<file path="config.mk">
export PLATFORM = asap7
export DESIGN_NAME = max_pool_fill
export DESIGN_NICKNAME = d
export VERILOG_FILES = /design/src/rtl/max_pool_fill.sv
export SDC_FILE = /design/constraint.sdc
export NUM_CORES = 1
export LEC_CHECK = 0
export ABC_AREA = 1
export CAP_MARGIN = 20
export CORE_MARGIN = 1.2
export CORE_UTILIZATION = 45
export CORNER = BC
export CTS_CLUSTER_SIZE = 40
export DETAILED_ROUTE_END_ITERATION = 8
export DONT_BUFFER_PORTS = 1
export PLACE_DENSITY_LB_ADDON = 0.08
export SLEW_MARGIN = 10
export SYNTH_ARGS = -nofsm -noshare
export SYNTH_HDL_FRONTEND = slang
export SYNTH_SLANG_ARGS = --single-unit
export TNS_END_PERCENT = 50
</file>
<file path="constraint.sdc">
# times in ps, capacitances in fF
create_clock -name clk -period 650 [get_ports clk]
set_input_delay 65 -clock clk [delete_from_list [all_inputs] [get_ports clk]]
set_output_delay 65 -clock clk [all_outputs]
set_load 3 [all_outputs]
</file>
<file path="src/rtl/max_pool_fill.sv">
// Max-pool window fill sequencer.
// Emits one address and slot select per enabled cycle over a POOL x POOL window.
module max_pool_fill #(
  parameter int add_size  = 14,
  parameter int ROW_WIDTH = 28,
  parameter int POOL      = 2
) (
  input  logic                clk,
  input  logic                reset,
  input  logic                enable,
  input  logic [add_size-1:0] add_in,
  output logic [add_size-1:0] add_out,
  output logic [3:0]          sel,
  output logic                done
);

  typedef enum logic [1:0] {
    IDLE = 2'd0,
    FILL = 2'd1,
    DONE = 2'd2
  } state_t;

  state_t              state_q, state_d;
  logic [1:0]          r_q, r_d;
  logic [1:0]          c_q, c_d;
  logic [add_size-1:0] base_q, base_d;
  logic [add_size-1:0] add_q, add_d;
  logic [3:0]          sel_q, sel_d;
  logic                done_q, done_d;

  logic                last;
  logic [1:0]          nr, nc;
  logic [add_size-1:0] off;

  assign last = (32'(r_q) == POOL - 1) && (32'(c_q) == POOL - 1);

  // Next row/col position and its address offset from the window base.
  always_comb begin
    nr = r_q;
    nc = c_q;
    if (32'(c_q) == POOL - 1) begin
      nc = 2'd0;
      nr = r_q + 2'd1;
    end else begin
      nc = c_q + 2'd1;
    end
    off = add_size'(32'(nr) * 32'(ROW_WIDTH) + 32'(nc));
  end

  // Sequencer next-state and registered-output logic.
  always_comb begin
    state_d = state_q;
    r_d     = r_q;
    c_d     = c_q;
    base_d  = base_q;
    add_d   = add_q;
    sel_d   = sel_q;
    done_d  = done_q;
    unique case (state_q)
      IDLE: begin
        if (enable) begin
          base_d  = add_in;
          add_d   = add_in;
          sel_d   = 4'd0;
          r_d     = 2'd0;
          c_d     = 2'd0;
          done_d  = 1'b0;
          state_d = FILL;
        end
      end
      FILL: begin
        if (enable) begin
          if (last) begin
            done_d  = 1'b1;
            state_d = DONE;
          end else begin
            r_d   = nr;
            c_d   = nc;
            add_d = base_q + off;
            sel_d = 4'(32'(nr) * POOL + 32'(nc));
          end
        end
      end
      DONE: begin
        if (!enable) begin
          done_d  = 1'b0;
          state_d = IDLE;
        end
      end
      default: begin
        state_d = IDLE;
      end
    endcase
  end

  // State and output registers, cleared asynchronously.
  always_ff @(posedge clk or posedge reset) begin
    if (reset) begin
      state_q <= IDLE;
      r_q     <= '0;
      c_q     <= '0;
      base_q  <= '0;
      add_q   <= '0;
      sel_q   <= '0;
      done_q  <= 1'b0;
    end else begin
      state_q <= state_d;
      r_q     <= r_d;
      c_q     <= c_d;
      base_q  <= base_d;
      add_q   <= add_d;
      sel_q   <= sel_d;
      done_q  <= done_d;
    end
  end

  assign add_out = add_q;
  assign sel     = sel_q;
  assign done    = done_q;

endmodule

</file>
==> results.toml, run 1 <==
[outcome]
status = "finished clean"

[placed_design]
gp_congestion = 0.559
dp_slack_ps = 268
portBuffers = 0
hpwlAfterDp_um = 528

[setup_path]
worstPathArrival_ps = 417
reg2reg_slack_ps = 270
start_kind = "flop"
crit_path_end_kind = "flop"
path_cells = "NOR2x2 -> NAND2x2 -> NOR2x1 -> AND2x2 -> NOR2x1 -> INVx1 -> AO32x1"
criticalPathCategory = "reg2reg"
cp_slowest_cell = "INVx1"
critPathMaxStageDelay_ps = 90
crit_top_cell = "NOR2x1"
required_ps = 687
worstPathMaxFanout = 22

[clock_network]
worstSkewPairLatency_ps = 40
cts_buffers = 5
cts_buffer_depth = 2
cts_tree = "built"
cts_max_level = 2
root_buffer = "BUFx2"
cts_hold_buf = 0
clock-sinks = 38
cts_resized = 0
clk_pin_slew_worst_paths_ps = 29
post-cts-setup-buffers = 0

[logic_synthesis]
synth_top_area_share_pct = 38.7
yosysSeqAreaShare_pct = 38.7
yosysWarnings = 1
ys_ff_latch = 38
avgSynthCellArea_um2 = 0.132
synth_cells = 282
syn_area_um2 = 37.2
synth_area_leaders = "DFFASRHQNx1, NOR2x1, AO21x1, OAI21x1, AOI21x1"
ys_async_sr_fraction_pct = 100
synthDistinctLibCells = 31
synth_top_area_cell = "DFFASRHQNx1"
synth-main-ff-cell = "DFFASRHQNx1"

[worst_hold_path]
hold_path.class = "in2async"

[routing]
dr.pass1.iters = 2
viasPerCell = 6.13
detail-route-antenna-nets = 0
drc = 0
drt-initial-drc-count = 72
wl_per_cell_um = 1.81
routed-via-count = 2346
route.final.wire_length_um = 693

[floorplanning]
die_y_um = 11.5
coreArea_um2 = 80.4
dieArea_um2 = 132
rows = 33
start_util_pct = 46.3
die_w_um = 11.5
io_pins = 36

[final_layout]
drive_gt1_share_pct = 15.1
antenna_cells = 0
area_growth_pct = 8.82
layout.nets = 335
fillers = 479

[sta]
rsz0062_at_grt = "false"
fin_crit_sh_pct = 58.5
setup_slack_ps = 270
slew_headroom_pct = 40.2
min_period_ps = 380
setup_tns_ps = 0
fin_skew_ps = 4.38
tightest_slew_ps = 191
fmax_mhz = 2630
final-max-slew-violation-count = 0
hold_viol_final = 0
setup_viol = 0

[grt]
grt_pass1_wl_um = 1150
grt_pass1_vias = 2305
grt_usage_pct = 6.75
grt-ovfl-total = 0
grt_max_degree = 30

[power]
p_leak_nw = 18.3
ir_drop_mv = 2.64
power_density_nw_per_um2 = 15800

[flow_run]
max_cap_viol_count = 0
[synth_stat cells, types with 6 or more instances]
master and instances:
OA21x2 10, OAI21x1 22, NAND2x1 17, NOR2x1 35
AOI21x1 19, NAND2x2 6, AND2x2 8, AO21x1 32
BUFx2 8, AND3x1 6, INVx1 47, DFFASRHQNx1 38
[placed cells by master, fill, tap and decap left out, types with 2 or more instances in the layout]
master and count:
AND2x2 8, INVx1 47, AO32x1 2, XOR2x2 4, AOI22x1 2, OAI21x1 22, INVx3 2, INVx2 3
BUFx2 5, NOR2x2 2, NAND2x2 6, NAND3x1 4, TIEHIx1 38, NOR2x1 35, OA21x2 10, NAND2x1 17
XNOR2x2 3, AND3x1 6, FAx1 2, AO22x1 2, AO21x1 32, AOI21x1 19, DFFASRHQNx1 38
[state kept, by name, indices dropped and copies added (netlist names)]
signal and flops:
add_out 14, base_q 14, sel 3, c_q 2, r_q 2, state_q 2
done 1
[critical path, delay by kind of cell (launching register included)]
| family | cells | cell delay [ps] |
|---|---|---|
| compound gates | 1 | 48 |
| buf+inv | 1 | 90 |
| flops | 1 | 86 |
| simple gates | 5 | 146 |
[routing by layer]
metal	wire, um	global-route usage, %	share of wire (%)	vias to the layer above
M5	26	2.04	3.8	0
M3	334	13.4	48	84
M2	276	14.8	40	1318
M7	0	0	0	-
M4	56	2.84	8.1	27
M1	-	-	-	917
M6	0	0	0	0
[cells by family (layout without fill, tap and decap cells)]
family                   Yosys count  count (layout)  synth area share [%]
buffers and inverters             63              61                  9.88
flip-flops                        38              38                  38.7
AO/OA/AOI/OAI                     89              89                  25.2
XOR/XNOR                           8               8                  3.49
AND/OR/NAND/NOR                   80              80                  21.1
other                              1              38                 0.118
adder cells (fa/ha/maj)            3               3                  1.45
[report_power, final]
part	internal, mW	total [mW]	switching, mW
Combinational	0.165	0.406	0.240
Clock	0.0136	0.0467	0.0330
Sequential	0.143	0.186	0.0435
[stage by stage]
step / power, mW / hold slack (ps) / cell area (um^2) / util [%] / std cells
4_1_cts: 0.643 / 20.4 / 40.5 / 50.4 / 383
2_1_floorplan: 0.572 / 38.3 / 38.8 / - / 319
6_report: 0.638 / 21.5 / 40.5 / 50.4 / 383
3_5_place_dp: 0.597 / 40.4 / 39.9 / 49.6 / 375
3_3_place_gp: 0.594 / 39.9 / 39.5 / 49.1 / 373
5_1_grt: 0.668 / 18.6 / 40.5 / 50.4 / 383
[final cells by class]
cell class / count / area, um^2 / area share (%)
Inverter: 51 / 2.42 / 5.98
Clock inverter: 3 / 0.248 / 0.612
Tap cell: 66 / 1.92 / 4.76
Clock buffer: 5 / 0.365 / 0.901
Multi-Input combinational cell: 180 / 19.1 / 47.1
Timing Repair Buffer: 2 / 0.379 / 0.937
Sequential cell: 38 / 14.4 / 35.6
Tie cell: 38 / 1.66 / 4.11
[worst paths after layout]
check / from / end / cells past startpoint
setup / recovery: c_q[0] / sel[2] / 7
hold / removal: reset / base_q[1] / 1
setup reg to reg: c_q[0] / sel[2] / 7
max in group asynchronous: reset / state_q[1] / 3
hold reg to reg: add_out[3] / add_out[3] / 1
min in group clk: add_in[4] / base_q[4] / 1
Note: power is estimated with default switching activity, not from simulation.
==> run 2, diff against run 1 <==
- clock period: 650 -> 388 ps (I/O delays scaled with it)
==> run 2 against run 1 <==
Against the previous run: final area increased by 2.9%; the run now ends with negative hold slack unresolved; non-clock buffer count increased by 16; first-iteration DRC count decreased by 32%; largest cell class unchanged; total power increased by 68%; sequential power increased by 68%; utilization increased by 1.5 points; die area unchanged; hold slack got worse by 22 ps; critical path depth increased by 6.
==> results.toml, run 2 (synthesis results as in run 1) <==
[sta]
setup_tns_ps = 0
fmax_mhz = 3160
min_period_ps = 316
fin_crit_sh_pct = 81.5
rsz0062_at_grt = "false"
tightest_slew_ps = 190
fin_skew_ps = 3.85
final-max-slew-violation-count = 0
slew_headroom_pct = 40.7
setup_viol = 0
worst_hold_slack_ps = -0.171
hold_viol_final = 1

[final_layout]
seqCellArea_um2 = 14.4
fillers = 474
layout.nets = 351
fin_cells = 399
area_growth_pct = 12.0
layout_common_cells = "INVx1, DFFASRHQNx1, TIEHIx1"
antenna_cells = 0
final_common_cell = "INVx1"
drive_gt1_share_pct = 19.2
multi_input_area_um2 = 19.1
final_design_area_no_fill_um2 = 41.6

[routing]
route.final.wire_length_um = 692
wl_per_cell_um = 1.73
dr.pass1.iters = 4
viasPerCell = 6.07
detail-route-antenna-nets = 0
routed-via-count = 2421
drt-initial-drc-count = 49
drc = 0

[clock_network]
cts_max_level = 2
clk_pin_slew_worst_paths_ps = 31
root_buffer = "BUFx2"
post-cts-setup-buffers = 0
cts_hold_buf = 14
worstSkewPairLatency_ps = 41
cts_tree = "built"
cts_buffers = 5
cts_buffer_depth = 2
cts_resized = 0
clock-sinks = 38

[setup_path]
required_ps = 415
reg2reg_slack_ps = 72
worstPathMaxFanout = 7
criticalPathCategory = "reg2reg"
start_kind = "flop"
worstPathArrival_ps = 343
reg2regPathDepth = 13
crit_path_end_kind = "flop"

[power]
comb_power_share_pct = 63.5
internal_power_mw = 0.540
pwr-share-seq_pct = 29.1
swShare_pct = 49.8
ir_drop_mv = 6.50
p_leak_nw = 19.1
pwr-share-clk_pct = 7.5
p_switching_mw = 0.534
power_density_nw_per_um2 = 25800

[grt]
grt_usage_pct = 6.70
grt_pass1_wl_um = 1150
grt_pass1_vias = 2324
grt_max_degree = 30
grt-ovfl-total = 0

[flow_run]
max_cap_viol_count = 0

[placed_design]
portBuffers = 0
dp_cells = 377
dpl_cell_area_um2 = 40.0
gp_congestion = 0.541
hpwlAfterDp_um = 525

[floorplanning]
die_w_um = 11.5
dieArea_um2 = 132
rows = 33
io_pins = 36
coreArea_um2 = 80.4
die_y_um = 11.5
start_util_pct = 46.3

[worst_hold_path]
hold_path.class = "in2async"

[outcome]
violations = "negative hold slack"
status = "finished, violations left"
[run 2: worst max-delay path, cell delays in order (launching register included)]
cell and delay, ps:
DFFASRHQNx1 85, INVx11 17, NOR2x1 16, FAx1 28
INVx1 14, FAx1 28, AOI21x1 16, NAND2x2 14
AOI21x1 17, NAND2x2 21, INVx2 10, NAND2x1 10
AOI21x1 10, OAI21x1 12
[run 2: worst paths after layout]
check,startpoint,to
worst min-delay path,reset,add_out[0]
worst max register to register,c_q[0],add_out[10]
worst min register to register,add_out[3],add_out[3]
min in group clk,add_in[13],base_q[13]
max in group asynchronous,reset,add_out[5]
worst max-delay path,c_q[0],add_out[10]
[run 2: layout make-up]
cell class,count,share of cell area [%]
Clock inverter,3,0.595
Inverter,51,5.81
Tap cell,66,4.62
Clock buffer,5,0.875
Timing Repair Buffer,18,3.71
Sequential cell,38,34.6
Tie cell,38,3.99
Multi-Input combinational cell,180,45.8
[run 2: power groups by stage]
stage / combinational [mW] / sequential, mW / clock [mW]
after floorplan: 0.664 / 0.294 / 0
after global placement: 0.679 / 0.318 / 0
after detailed placement: 0.683 / 0.318 / 0
after CTS: 0.688 / 0.313 / 0.0806
after global routing: 0.722 / 0.318 / 0.0844
final: 0.682 / 0.312 / 0.0801
[run 2: through the flow]
| stage | util, % | setup WS, ps | total power [mW] |
|---|---|---|---|
| 2_1_floorplan | - | 120 | 0.958 |
| 3_3_place_gp | 49.4 | 81.9 | 0.997 |
| 3_5_place_dp | 49.8 | 78.2 | 1.00 |
| 4_1_cts | 51.8 | 71.5 | 1.08 |
| 5_1_grt | 51.8 | 57.6 | 1.12 |
| 6_report | 51.8 | 71.8 | 1.07 |
[run 2: metal layers]
| metal | track usage, % | wire length, um | vias up |
|---|---|---|---|
| M1 | - | - | 949 |
| M2 | 15.4 | 280 | 1363 |
| M3 | 13.2 | 338 | 83 |
| M4 | 2.24 | 46 | 26 |
| M5 | 1.91 | 26 | 0 |
| M6 | 0 | 0 | 0 |
| M7 | 0 | 0 | - |
